**config.mk**
```make
export PLATFORM = ihp-sg13g2
export DESIGN_NAME = updown_button_conditioner
export DESIGN_NICKNAME = d
export VERILOG_FILES = /design/src/rtl/updown_button_conditioner.sv
export SDC_FILE = /design/constraint.sdc
export NUM_CORES = 1
export LEC_CHECK = 0
export BUFFER_PORTS_ARGS = -buffer_cell sg13g2_buf_2
export CORE_UTILIZATION = 53
export DETAILED_ROUTE_END_ITERATION = 12
export PLACE_DENSITY_LB_ADDON = 0.1
export SYNTH_ARGS = -nofsm -noshare
export SYNTH_HDL_FRONTEND = slang
export SYNTH_SLANG_ARGS = --single-unit
```
**constraint.sdc**
```tcl
create_clock -name clk -period 2.03 [get_ports clk]
set_clock_uncertainty 0.2 [all_clocks]
set_input_delay 0.1015 -clock clk [delete_from_list [all_inputs] [get_ports clk]]
set_output_delay 0.1015 -clock clk [all_outputs]
set_load 0.01 [all_outputs]
```
**src/rtl/updown_button_conditioner.sv**
```systemverilog
// Two-channel push-button conditioner: polarity normalisation, 2-FF synchronisation and
// counter-based debounce producing stable levels plus one-cycle press pulses.
module updown_button_conditioner #(
  parameter int unsigned DB_CYCLES  = 500000,
  parameter int unsigned CNT_W      = 20,
  parameter bit          ACTIVE_LOW = 1'b1
) (
  input  logic clk,
  input  logic reset,
  input  logic btn_u_raw,
  input  logic btn_d_raw,
  output logic u,
  output logic d,
  output logic u_rise,
  output logic d_rise
);

  typedef enum logic [1:0] {
    StIdle,
    StConfirmPress,
    StPressed,
    StConfirmRelease
  } state_e;

  localparam logic [CNT_W-1:0] CntMax = CNT_W'(DB_CYCLES - 1);

  logic [1:0] raw_pol;
  logic [1:0] sync1_q;
  logic [1:0] s_q;
  logic [1:0] level;
  logic [1:0] rise;

  // Channel 0 is up, channel 1 is down; internal signals are active-high.
  assign raw_pol = {btn_d_raw, btn_u_raw} ^ {2{ACTIVE_LOW}};

  always_ff @(posedge clk or posedge reset) begin
    if (reset) begin
      sync1_q <= '0;
      s_q     <= '0;
    end else begin
      sync1_q <= raw_pol;
      s_q     <= sync1_q;
    end
  end

  for (genvar ch = 0; ch < 2; ch++) begin : g_chan
    state_e           state_q, state_d;
    logic [CNT_W-1:0] cnt_q, cnt_d;
    logic             level_q, level_d;
    logic             rise_q, rise_d;

    always_ff @(posedge clk or posedge reset) begin
      if (reset) begin
        state_q <= StIdle;
        cnt_q   <= '0;
        level_q <= 1'b0;
        rise_q  <= 1'b0;
      end else begin
        state_q <= state_d;
        cnt_q   <= cnt_d;
        level_q <= level_d;
        rise_q  <= rise_d;
      end
    end

    always_comb begin
      state_d = state_q;
      cnt_d   = cnt_q;
      rise_d  = 1'b0;
      case (state_q)
        StIdle: begin
          if (s_q[ch]) begin
            state_d = StConfirmPress;
            cnt_d   = '0;
          end
        end
        StConfirmPress: begin
          if (!s_q[ch]) begin
            state_d = StIdle;
            cnt_d   = '0;
          end else if (cnt_q == CntMax) begin
            state_d = StPressed;
            cnt_d   = '0;
            rise_d  = 1'b1;
          end else begin
            cnt_d = cnt_q + CNT_W'(1);
          end
        end
        StPressed: begin
          if (!s_q[ch]) begin
            state_d = StConfirmRelease;
            cnt_d   = '0;
          end
        end
        StConfirmRelease: begin
          if (s_q[ch]) begin
            state_d = StPressed;
            cnt_d   = '0;
          end else if (cnt_q == CntMax) begin
            state_d = StIdle;
            cnt_d   = '0;
          end else begin
            cnt_d = cnt_q + CNT_W'(1);
          end
        end
        default: begin
          state_d = StIdle;
          cnt_d   = '0;
        end
      endcase
      // Level registered from next state so it tracks the FSM with no extra cycle.
      level_d = (state_d == StPressed) || (state_d == StConfirmRelease);
    end

    assign level[ch] = level_q;
    assign rise[ch]  = rise_q;
  end

  assign u      = level[0];
  assign d      = level[1];
  assign u_rise = rise[0];
  assign d_rise = rise[1];

endmodule

```
# Yosys cells after proc, flatten, opt, wreduce, memory -nomap -nowiden

Cells that the tools add are included.

Add/subtract/negate cells: 2
Eq/ne operators: 16
Muxes and demuxes: 32
Bitwise logic cells: 1
Reduce and logical (&&, ||, !) cells: 6

Operators by type and width:

| kind                    | number |
|---|---|
| $mux W20                | 10 |
| $pmux W20 S4            | 2 |
| $add A20 B1 Y20 const B | 2 |
| $eq A20 B19 Y1 const B  | 2 |
| $mux W2                 | 12 |
| $eq A2 B2 Y1 const B    | 8 |
| $pmux W2 S4             | 2 |
| $ne A2 B2 Y1 const B    | 4 |
| $mux W1                 | 6 |
| $eq A2 B1 Y1 const B    | 2 |
| $logic_not A2 Y1        | 2 |
| $reduce_and A2 Y1       | 2 |
| $logic_or A1 B1 Y1      | 2 |
| $not A2 Y2              | 1 |

Register bits after elaboration: 52
Input bits: 4
Logic and storage cells: 67

# Depth between registers and ports, before layout

Gate-level depths: netlist of the first run.

Depth after elaboration: 6
Mapped depth: 7
Mapped depth without buffers: 5

# Worst setup path after synthesis of the first run

OpenSTA, ideal clock, no wires.

Kind: register to register
From: register g_chan[0].cnt_q[5]
To: register g_chan[0].cnt_q[14]
Setup time: 0.119 ns
Arrival: 1.088 ns
Setup slack: 0.623 ns
Stages on the path, launching flop included: 6
Path buffers: 0
Clock period less this slack: 1.407 ns
Cells stage by stage: dfrbpq_1 > nand4_1 > nor3_2 > nand4_1 > a21o_1 > a21o_1

Cells in the longest elaborated chain, start to end: 4
Elaborated cells on any way between the ends: 6

RTL lines:

| what                                              | RTL line | RTL |
|---|---|---|
| start, declared                                   | 48       | `logic [CNT_W-1:0] cnt_q, cnt_d;` |
| start signal, assigned                            | 60       | `cnt_q <= cnt_d;` |
| $add A20 B1 Y20 or $eq A20 B19 Y1 (tied branches) | n/a      |  |
| $mux W20 (*)                                      | 81, 99   |  |
| $mux W20 (on tied branches)                       | 96, 78   |  |
| $pmux W20 S4 (*)                                  | 70       | `case (state_q)` |

Every way passes the cells marked *; elsewhere a longest branch is shown, timed or not.
A chain may end at the register's enable or synchronous reset.

# Worst setup path in the final report of the first run

Ends and elaborated chain as after synthesis.

==> results.cfg, run 1 <==
[clock_network]
ctsLongestPathBuffers = 2
clkSinkCount = 50
clock_latency_ns = 0.23
tritoncts = done
cts.clk_slew.worst_paths_ns = 0.05
cts_buffer_count = 9
postCtsSetupRepairBufs = 0
post_cts_resize_count = 0
cts-root-buf = sg13g2_buf_4
ctsHtreeMaxLevel = 3

[grt]
grt_start_max_net_pins = 9
global_route.overflow_total = 0
grt_pass1_wl_mm = 13.1
antenna_found_initial = 0
grt_usage = 0.0655
number_of_global_route_vias_before_repair = 2251

[yosys]
ys_ff_latch = 50
yosysUniqueCellTypes = 28
synth.cells.most_frequent = sg13g2_dfrbpq_1 (50), sg13g2_o21ai_1 (45), sg13g2_nand2_1 (30)
synthMostInstantiatedCell = sg13g2_dfrbpq_1
yosys_warnings = 1
synthesis.nets = 318
syn_inst = 314
synth_top_area_frac = 0.502
synthTopCellsByArea = sg13g2_dfrbpq_1 (50%), sg13g2_o21ai_1 (8.4%), sg13g2_nand3_1 (5.4%), sg13g2_nand2_1 (4.5%), sg13g2_nand4_1 (4.5%)
sequential_area_share_after_synthesis = 0.502
ys.flop_type = sg13g2_dfrbpq_1
post_synth.cell_area_avg_sq_um = 15.5
yosysTopAreaCell = sg13g2_dfrbpq_1
mappedNetlistArea_sq_mm = 0.00488

[power_and_ir_drop]
power.density_mw_per_mm2 = 345
power.ir.vdd_worst_v = 0.00234
netSwitchingFraction = 0.150
power_frac_clock = 0.218
sequentialPowerShare = 0.748
power_switching_mw = 0.270
intPower_mw = 1.53
power_frac_comb = 0.034
leak_nw = 256

[detailed_routing]
drc = 0
post_drt_wl_per_cell_microns = 22.5
via_density_per_instance = 6.67
route.antenna.remaining_nets = 0
drt-total-wl_mm = 7.84
detail_route.first_pass.iterations = 4
vias = 2321
first_iter_violations = 138

[die]
start_util = 0.541
die_y_microns = 131
core_area_sq_mm = 0.00903
top_level_ports = 8
tapcell.inserted = 0
floorplan.die.width_microns = 131
die_area_sq_mm = 0.0172
rows = 25

[worst_setup_path]
worst-endpoint-arrival_ns = 1.56
required_arrival_time_at_the_worst_endpoint_ns = 1.95
setup.worst_path.class = reg2reg
critPathCaptureType = flip-flop
critical_path_startpoint_category = flip-flop
worst-path-max-fanout = 8

[finish]
share_of_final_layout_standard_cells_stronger_than_drive_strength_1 = 0.0575
antenna_cells = 0
area_growth_syn_to_layout_pct = 6.58
postLayoutCoreUtil = 0.576
finalNetCount = 348

[min_path]
hp-class = reg2reg

[sta]
max-slew-margin-rel = 0.857
hold-worst-slack_ns = -0.00106
slew_violations = 0
worstMarginPinSlew_ns = 0.359
achievable-frequency_mhz = 611
fanout_violations = 0
finalCritPeriodShare = 0.806
finalHoldViolCount = 1
min_period_ns = 1.64
setup_violations = 0
fin_tns_setup_ns = 0
unrepaired_setup_endpoints_after_global_routing = no

[outcome]
status = finished with violations
failed_checks = negative hold slack

[flow_run]
cap_viol_max_count = 0

[place]
weighted_congestion_at_the_end_of_routability_driven_global_placement = 0.436
io_buffer_count = 7
post-dp-hpwl_mm = 5.79
[routing by layer]
layer	up-vias	global-route usage	wire [microns]
Metal5	-	0	0
Metal4	0	0.000827	232
Metal3	44	0.0871	3040
Metal2	1043	0.188	4570
Metal1	1234	-	-
[per-stage QoR]
step / hold WS, ns / total power, mW / area, sq um / std cells / setup slack (ns)
2_1_floorplan: -0.0477 / 1.40 / 4880 / 314 / 0.623
3_3_place_gp: -0.0158 / 1.42 / 5010 / 331 / 0.465
5_1_grt: 0.00217 / 1.86 / 5200 / 348 / 0.257
3_5_place_dp: -0.0131 / 1.42 / 5010 / 331 / 0.411
6_report: -0.00106 / 1.80 / 5200 / 348 / 0.394
4_1_cts: 0.000443 / 1.81 / 5200 / 348 / 0.401
[path summary, 6_finish.rpt]
path                       depth (start not counted)               start  slack [ns]                   end
min in group asynchronous                          3               reset        0.07  g_chan[1].state_q[0]
min                                                0          sync1_q[0]      -0.001                s_q[0]
max reg2reg                                        5  g_chan[0].cnt_q[5]        0.39   g_chan[0].cnt_q[14]
min reg2reg                                        0          sync1_q[0]      -0.001                s_q[0]
max                                                5  g_chan[0].cnt_q[5]        0.39   g_chan[0].cnt_q[14]
max in group asynchronous                          4               reset        1.23                u_rise
[kinds of logic after synthesis]
family / Yosys count / share of synthesized area
multiplexers: 2 / 0.00743
XOR/XNOR: 5 / 0.0149
flip-flops: 50 / 0.502
AND/OR/NAND/NOR: 152 / 0.291
AO/OA/AOI/OAI: 71 / 0.139
buffers and inverters: 34 / 0.0457
[cell type report]
class / instances / area [sq um]
Clock buffer: 9 / 131
Clock inverter: 6 / 32.7
Fill cell: 502 / 3820
Inverter: 19 / 103
Multi-Input combinational cell: 230 / 2210
Sequential cell: 50 / 2450
Timing Repair Buffer: 34 / 278
[sequential cells by signal, indices dropped and copies added, names as in the netlist]
signal,flops
d_rise,1
u_rise,1
g_chan.state_q,2
sync1_q,2
s_q,2
d,1
u,1
g_chan.cnt_q,40
[power by group through the flow]
stage               combinational [mW]  clock (mW)  sequential, mW
floorplan                       0.0405           0            1.36
global placement                0.0584           0            1.36
detailed placement              0.0594           0            1.36
CTS                             0.0618       0.410            1.34
global route                    0.0692       0.445            1.34
finish                          0.0610       0.391            1.34
[critical path, cell delays in order, from the launching register on]
cell and delay [ns]:
sg13g2_dfrbpq_1 0.26, sg13g2_nand4_1 0.29, sg13g2_nor3_2 0.31, sg13g2_nand4_1 0.20, sg13g2_a21o_1 0.15, sg13g2_a21o_1 0.11
[cells in the final DEF, fill, tap and decap left out, types with 3 or more instances in the layout]
| cell type | Yosys | final |
|---|---|---|
| sg13g2_a21o_1 | 7 | 7 |
| sg13g2_a21oi_1 | 13 | 13 |
| sg13g2_a22oi_1 | 6 | 6 |
| sg13g2_and2_1 | 4 | 4 |
| sg13g2_and4_1 | 4 | 4 |
| sg13g2_buf_1 | 12 | 25 |
| sg13g2_buf_2 | 2 | 7 |
| sg13g2_buf_4 | 1 | 9 |
| sg13g2_dfrbpq_1 | 50 | 50 |
| sg13g2_inv_1 | 19 | 25 |
| sg13g2_nand2_1 | 30 | 30 |
| sg13g2_nand2b_1 | 10 | 10 |
| sg13g2_nand3_1 | 29 | 29 |
| sg13g2_nand3b_1 | 3 | 3 |
| sg13g2_nand4_1 | 20 | 20 |
| sg13g2_nor2_1 | 20 | 20 |
| sg13g2_nor3_1 | 8 | 8 |
| sg13g2_nor4_1 | 13 | 13 |
| sg13g2_o21ai_1 | 45 | 45 |
| sg13g2_or3_1 | 3 | 3 |
| sg13g2_xor2_1 | 5 | 5 |
[what timing repair did]
action                                 in CTS  in global routing
endpoints found under the hold margin       2                  0
setup endpoints to repair                   0                  0
hold buffers                                2                  0
(Power assumes the default switching activity.)
==> inputs of run 2 (changes only) <==
--- a/config.mk
+++ b/config.mk
@@ -5,6 +5,7 @@
 export SDC_FILE = /design/constraint.sdc
 export NUM_CORES = 1
 export LEC_CHECK = 0
+export ABC_AREA = 1
 export BUFFER_PORTS_ARGS = -buffer_cell sg13g2_buf_2
 export CORE_UTILIZATION = 53
 export DETAILED_ROUTE_END_ITERATION = 12
==> constraint.sdc (replaced) <==
create_clock -name clk -period 1.5 [get_ports clk]
set_clock_uncertainty 0.2 [all_clocks]
set_input_delay 0.075 -clock clk [delete_from_list [all_inputs] [get_ports clk]]
set_output_delay 0.075 -clock clk [all_outputs]
set_load 0.01 [all_outputs]
==> results.cfg, run 2 <==
[die]
die_area_sq_mm = 0.0162
tapcell.inserted = 0
floorplan.die.width_microns = 127
rows = 24
core_area_sq_mm = 0.00832
top_level_ports = 8
die_y_microns = 127
start_util = 0.542

[yosys]
synthesis.nets = 307
synthTopCellsByArea = sg13g2_dfrbpq_1 (54%), sg13g2_nand2_1 (7.7%), sg13g2_o21ai_1 (7.2%), sg13g2_inv_1 (7.0%), sg13g2_nand3_1 (5.8%)
sequential_area_share_after_synthesis = 0.543
yosys_warnings = 1
synth.cells.most_frequent = sg13g2_inv_1 (58), sg13g2_dfrbpq_1 (50), sg13g2_nand2_1 (48)
synthMostInstantiatedCell = sg13g2_inv_1
ys.flop_type = sg13g2_dfrbpq_1
yosysUniqueCellTypes = 20
synth_top_area_frac = 0.543
mappedNetlistArea_sq_mm = 0.00451
yosysTopAreaCell = sg13g2_dfrbpq_1
post_synth.cell_area_avg_sq_um = 14.9
ys_ff_latch = 50
syn_inst = 303

[worst_setup_path]
setup.worst_path.class = reg2reg
required_arrival_time_at_the_worst_endpoint_ns = 1.40
reg2reg_path_depth = 13
worst-path-max-fanout = 6
worst-endpoint-arrival_ns = 1.66
critical_path_startpoint_category = flip-flop
worstReg2RegStart = g_chan[1].cnt_q[1]
worst_r2r_endpoint = g_chan[1].cnt_q[14]
critPathCaptureType = flip-flop
regToRegSetupSlack_ns = -0.26

[detailed_routing]
post_drt_wl_per_cell_microns = 18.5
first_iter_violations = 89
drt-total-wl_mm = 7.57
route.antenna.remaining_nets = 0
drc = 0
metal4WireLength_microns = 253
via_density_per_instance = 5.60
detail_route.first_pass.iterations = 4
dr.max_layer_used = Metal4
metal3WireLength_mm = 2.87
vias = 2295
post_route_metal2_wirelength_mm = 4.45

[sta]
min_period_ns = 1.76
max-slew-margin-rel = 0.906
timing.final.ws_setup_ns = -0.262
unrepaired_setup_endpoints_after_global_routing = yes
slew_violations = 0
setup_violations = 18
achievable-frequency_mhz = 567
hold-worst-slack_ns = 0.0000313
fanout_violations = 0
finalCritPeriodShare = 1.17
worstMarginPinSlew_ns = 0.235
finalHoldViolCount = 0

[clock_network]
cts-root-buf = sg13g2_buf_4
clkSinkCount = 50
ctsHtreeMaxLevel = 3
cts.clk_slew.worst_paths_ns = 0.05
tritoncts = done
cts_buffer_count = 9
ctsLongestPathBuffers = 2
clock_latency_ns = 0.23

[finish]
seq_area_sq_mm = 0.00245
finalNetCount = 410
final_cell_mix = sg13g2_buf_1 (67), sg13g2_inv_1 (56), sg13g2_dfrbpq_1 (47)
registers.top_by_ff_count = g_chan.cnt_q
antenna_cells = 0
area_growth_syn_to_layout_pct = 26.4
multiInputGateArea_sq_mm = 0.00181
share_of_final_layout_standard_cells_stronger_than_drive_strength_1 = 0.200
mostFrequentLayoutCell = sg13g2_buf_1
largest_reg_flops = 40
filler_cell_count = 414

[flow_run]
cap_viol_max_count = 0

[place]
post-dp-hpwl_mm = 5.21
io_buffer_count = 7
weighted_congestion_at_the_end_of_routability_driven_global_placement = 0.448

[grt]
antenna_found_initial = 0
grt_usage = 0.0684
global_route.overflow_total = 0
number_of_global_route_vias_before_repair = 2272
grt_start_max_net_pins = 9
grt_pass1_wl_mm = 12.4

[power_and_ir_drop]
total_power_mw = 2.42
netSwitchingFraction = 0.144
power.density_mw_per_mm2 = 425
leak_nw = 196
sequentialPowerShare = 0.748
power_switching_mw = 0.350
power_frac_clock = 0.214
intPower_mw = 2.07
power_frac_comb = 0.038
power.ir.vdd_worst_v = 0.00387

[min_path]
min_to = s_q[1]
min_delay_path_depth = 0
hold_path.startpoint = sync1_q[1]
hp-class = reg2reg

[outcome]
status = finished with violations
failed_checks = negative setup slack
-- run 2: cell count changes after synthesis, moves of 5 or more --
| cell | change |
|---|---|
| sg13g2_inv_1 | +39 |
| sg13g2_nor4_1 | -7 |
| sg13g2_nand2b_1 | -6 |
| sg13g2_buf_1 | -8 |
| sg13g2_o21ai_1 | -9 |
| sg13g2_nand2_1 | +18 |
| sg13g2_a21o_1 | -7 |
| sg13g2_nand4_1 | -14 |
| sg13g2_xor2_1 | -5 |
-- run 2: cell type report --
| type | count | area share |
|---|---|---|
| timing repair buffer | 96 | 0.161 |
| inverter | 60 | 0.0611 |
| clock inverter | 6 | 0.00573 |
| multi-input combinational | 189 | 0.318 |
| clock buffer | 9 | 0.0229 |
| sequential | 50 | 0.431 |
-- run 2: cell families after synthesis --
group / count (synthesis) / share of synthesized area
AOI/OAI and AO/OA: 53 / 0.107
buffers and inverters: 64 / 0.0797
DFF: 50 / 0.543
xor gates and xnor gates: 3 / 0.00966
and+or+nand+nor: 133 / 0.260
-- run 2: how the worst max path moves through the flow --
stage,slack (ns),endpoint,start,cells after the start
floorplan,-0.27,g_chan[0].cnt_q[19],g_chan[0].cnt_q[0],12
finish,-0.26,g_chan[1].cnt_q[14],g_chan[1].cnt_q[1],13
CTS,-0.21,g_chan[0].cnt_q[19],g_chan[0].cnt_q[1],14
detailed placement,-0.23,g_chan[1].cnt_q[16],g_chan[1].cnt_q[1],13
global route,-0.42,g_chan[1].cnt_q[19],g_chan[1].cnt_q[0],14
global placement,-0.20,g_chan[1].cnt_q[16],g_chan[1].cnt_q[1],13
-- run 2: stage by stage --
stage	cells	setup WS, ns	cell area [sq um]	TNS (ns)	util
after floorplan	303	-0.271	4530	-2.74	-
after global placement	365	-0.197	5020	-1.69	0.603
after global routing	410	-0.420	5700	-5.89	0.685
after detailed placement	366	-0.225	5020	-2.19	0.604
final	410	-0.262	5700	-3.08	0.685
after CTS	413	-0.214	5520	-2.83	0.664
-- run 2: critical path, cell delays in order (launching register included) --
cell	delay [ns]
sg13g2_dfrbpq_2	0.20
sg13g2_nand2_2	0.06
sg13g2_nor2_2	0.08
sg13g2_nand2_2	0.06
sg13g2_nor2_2	0.06
sg13g2_nand4_1	0.15
sg13g2_nor2_2	0.10
sg13g2_nand3_1	0.11
sg13g2_nand2b_1	0.13
sg13g2_nor2_2	0.16
sg13g2_buf_1	0.11
sg13g2_a21oi_1	0.05
sg13g2_nand3b_1	0.12
sg13g2_o21ai_1	0.06
-- run 2: routing by layer --
layer | GRT usage | vias to the layer above
Metal5 | 0 | -
Metal4 | 0 | 0
Metal1 | - | 1240
Metal2 | 0.186 | 1007
Metal3 | 0.0987 | 48
-- run 2: power by group through the flow --
stage | registers [mW] | clock network (mW) | logic [mW]
2_1_floorplan | 1.84 | 0 | 0.0489
3_3_place_gp | 1.84 | 0 | 0.0815
3_5_place_dp | 1.84 | 0 | 0.0825
4_1_cts | 1.81 | 0.539 | 0.0903
5_1_grt | 1.81 | 0.592 | 0.102
6_report | 1.81 | 0.518 | 0.0915
-- run 2: what timing repair did --
item / CTS / global route
gates cloned: 0 / 0
hold endpoints to repair: 5 / 0
setup buffers: 30 / 13
setup endpoints to repair: 15 / 28
pin swaps: 9 / 10
gates resized for setup: 15 / 29
hold buffers: 4 / 0
==> inputs of run 3 (changes only) <==
--- a/config.mk
+++ b/config.mk
@@ -9,6 +9,7 @@
 export BUFFER_PORTS_ARGS = -buffer_cell sg13g2_buf_2
 export CORE_UTILIZATION = 53
 export DETAILED_ROUTE_END_ITERATION = 12
+export GPL_TIMING_DRIVEN = 0
 export PLACE_DENSITY_LB_ADDON = 0.1
 export SYNTH_ARGS = -nofsm -noshare
 export SYNTH_HDL_FRONTEND = slang
==> constraint.sdc (replaced) <==
create_clock -name clk -period 1.75 [get_ports clk]
set_clock_uncertainty 0.2 [all_clocks]
set_input_delay 0.0875 -clock clk [delete_from_list [all_inputs] [get_ports clk]]
set_output_delay 0.0875 -clock clk [all_outputs]
set_load 0.01 [all_outputs]
==> results.cfg, run 3 (synthesized netlist as in run 2, its figures left out) <==
[grt]
global_route.overflow_total = 0
grt_start_max_net_pins = 9
number_of_global_route_vias_before_repair = 2097
grt_pass1_wl_mm = 11.7
grt_usage = 0.0638
antenna_found_initial = 0

[sta]
setup_violations = 12
worstMarginPinSlew_ns = 0.287
timing.final.ws_setup_ns = -0.152
fanout_violations = 0
min_period_ns = 1.90
finalHoldViolCount = 0
hold-worst-slack_ns = 0.00116
achievable-frequency_mhz = 526
finalCritPeriodShare = 1.09
slew_violations = 0
unrepaired_setup_endpoints_after_global_routing = yes
max-slew-margin-rel = 0.886

[worst_setup_path]
regToRegSetupSlack_ns = -0.15
worst-endpoint-arrival_ns = 1.80
critPathCaptureType = flip-flop
number_of_gates_on_the_worst_path_with_buffers_counted = 21
path_cells = nand2_2 > buf_1 > buf_1 > buf_1 > buf_1 > buf_1 > buf_1 > buf_1 > buf_1 > buf_1 > buf_1 > buf_1 > buf_1 > buf_1 > buf_1 > buf_1 > buf_1 > buf_1 > buf_1 > nand3_1 > o21ai_1
worst_r2r_endpoint = g_chan[1].cnt_q[1]
worst-path-max-fanout = 3
worstReg2RegStart = g_chan[1].cnt_q[0]
worst_setup_path_endpoint = g_chan[1].cnt_q[1]
required_arrival_time_at_the_worst_endpoint_ns = 1.65
crit_buf_inv = 18
critical_path.startpoint = g_chan[1].cnt_q[0]
critical_path_startpoint_category = flip-flop
critical_path.max_stage_delay_ns = 0.20
reg2reg_path_depth = 21
critical-path-slowest-cell = sg13g2_dfrbpq_2
crit_path_leading_delay_family = buffers and inverters
crit_top_cell = sg13g2_buf_1
setup.worst_path.class = reg2reg

[die]
floorplan.die.width_microns = 127
top_level_ports = 8
tapcell.inserted = 0
core_area_sq_mm = 0.00832
die_area_sq_mm = 0.0162
start_util = 0.542
rows = 24
die_y_microns = 127

[clock_network]
clock_latency_ns = 0.23
cts-root-buf = sg13g2_buf_4
clkSinkCount = 50
ctsLongestPathBuffers = 2
ctsHtreeMaxLevel = 3
cts.clk_slew.worst_paths_ns = 0.05
cts_buffer_count = 9
tritoncts = done

[power_and_ir_drop]
leak_nw = 212
power.ir.vdd_worst_v = 0.00523
power.density_mw_per_mm2 = 391

[finish]
share_of_final_layout_standard_cells_stronger_than_drive_strength_1 = 0.127
multiInputGateArea_sq_mm = 0.00175
mostFrequentLayoutCell = sg13g2_buf_1
final_cell_mix = sg13g2_buf_1 (65), sg13g2_inv_1 (63), sg13g2_nand2_1 (47), sg13g2_dfrbpq_1 (47), sg13g2_o21ai_1 (36)
final-instance-count-excl-fill = 394
area_growth_syn_to_layout_pct = 17.9
finalNetCount = 394
largest_reg_flops = 40
seq_area_sq_mm = 0.00245
registers.top_by_ff_count = g_chan.cnt_q
filler_cell_count = 420
antenna_cells = 0

[outcome]
status = finished with violations
failed_checks = negative setup slack

[place]
io_buffer_count = 7
dp_cells = 323
weighted_congestion_at_the_end_of_routability_driven_global_placement = 0.448
post-dp-hpwl_mm = 4.76

[detailed_routing]
drc = 0
post_drt_wl_per_cell_microns = 18.8
first_iter_violations = 138
detail_route.first_pass.iterations = 4
route.antenna.remaining_nets = 0
drt-total-wl_mm = 7.39
metal3WireLength_mm = 2.89
vias = 2220
metal4WireLength_microns = 409
post_route_metal2_wirelength_mm = 4.09
via_density_per_instance = 5.63

[flow_run]
cap_viol_max_count = 0

[min_path]
hp-class = reg2reg
run 3: layout make-up:
| type | count | share of cell area |
|---|---|---|
| Clock inverter | 6 | 0.00614 |
| Buffer | 4 | 0.00546 |
| Timing Repair Buffer | 76 | 0.112 |
| Inverter | 60 | 0.0624 |
| Clock buffer | 9 | 0.0246 |
| Multi-Input combinational cell | 189 | 0.328 |
| Sequential cell | 50 | 0.462 |
run 3: through the flow:
step | util | setup slack [ns] | setup TNS [ns] | total power, mW | area, sq um
finish | 0.639 | -0.152 | -0.887 | 2.08 | 5320
global route | 0.639 | -0.261 | -2.66 | 2.14 | 5320
CTS | 0.620 | -0.0690 | -0.261 | 2.08 | 5150
detailed placement | 0.561 | -0.296 | -2.68 | 1.64 | 4670
global placement | 0.550 | -0.266 | -2.26 | 1.63 | 4570
floorplan | - | -0.0213 | -0.0213 | 1.62 | 4510
run 3: how the worst min path moves through the flow:
stage	cells past startpoint	to	slack, ns	start
global placement	0	s_q[1]	-0.01	sync1_q[1]
detailed placement	0	s_q[1]	-0.01	sync1_q[1]
CTS	0	s_q[1]	0.003	sync1_q[1]
global route	3	s_q[0]	0.003	reset
floorplan	1	sync1_q[0]	-0.06	btn_u_raw
finish	0	s_q[1]	0.001	sync1_q[1]
run 3: routing by layer:
layer / GRT usage / part of all wire / up-vias
Metal4: 0 / 0.055 / 0
Metal2: 0.169 / 0.55 / 945
Metal1: - / - / 1205
Metal5: 0 / 0 / -
Metal3: 0.0949 / 0.39 / 70
run 3: where the power goes:
part	switching (mW)	internal [mW]	total, mW
clock network	0.251	0.200	0.451
registers	0.00438	1.55	1.55
logic	0.0521	0.0236	0.0758
run 3: repair_timing:
item	in CTS	in global routing
resized for setup	10	9
hold buffers	2	0
endpoints found under the setup margin	14	18
setup buffers	35	26
pin swaps	12	14
endpoints found under the hold margin	2	0
run 3: worst register-to-register path: stages, from the launching register on:
cell and delay, ns:
sg13g2_dfrbpq_2 0.20, sg13g2_nand2_2 0.04, sg13g2_buf_1 0.07, sg13g2_buf_1 0.07, sg13g2_buf_1 0.08, sg13g2_buf_1 0.07, sg13g2_buf_1 0.06, sg13g2_buf_1 0.06
sg13g2_buf_1 0.06, sg13g2_buf_1 0.07, sg13g2_buf_1 0.06, sg13g2_buf_1 0.06, sg13g2_buf_1 0.07, sg13g2_buf_1 0.07, sg13g2_buf_1 0.08, sg13g2_buf_1 0.07
sg13g2_buf_1 0.07, sg13g2_buf_1 0.07, sg13g2_buf_1 0.06, sg13g2_buf_1 0.06, sg13g2_nand3_1 0.07, sg13g2_o21ai_1 0.05
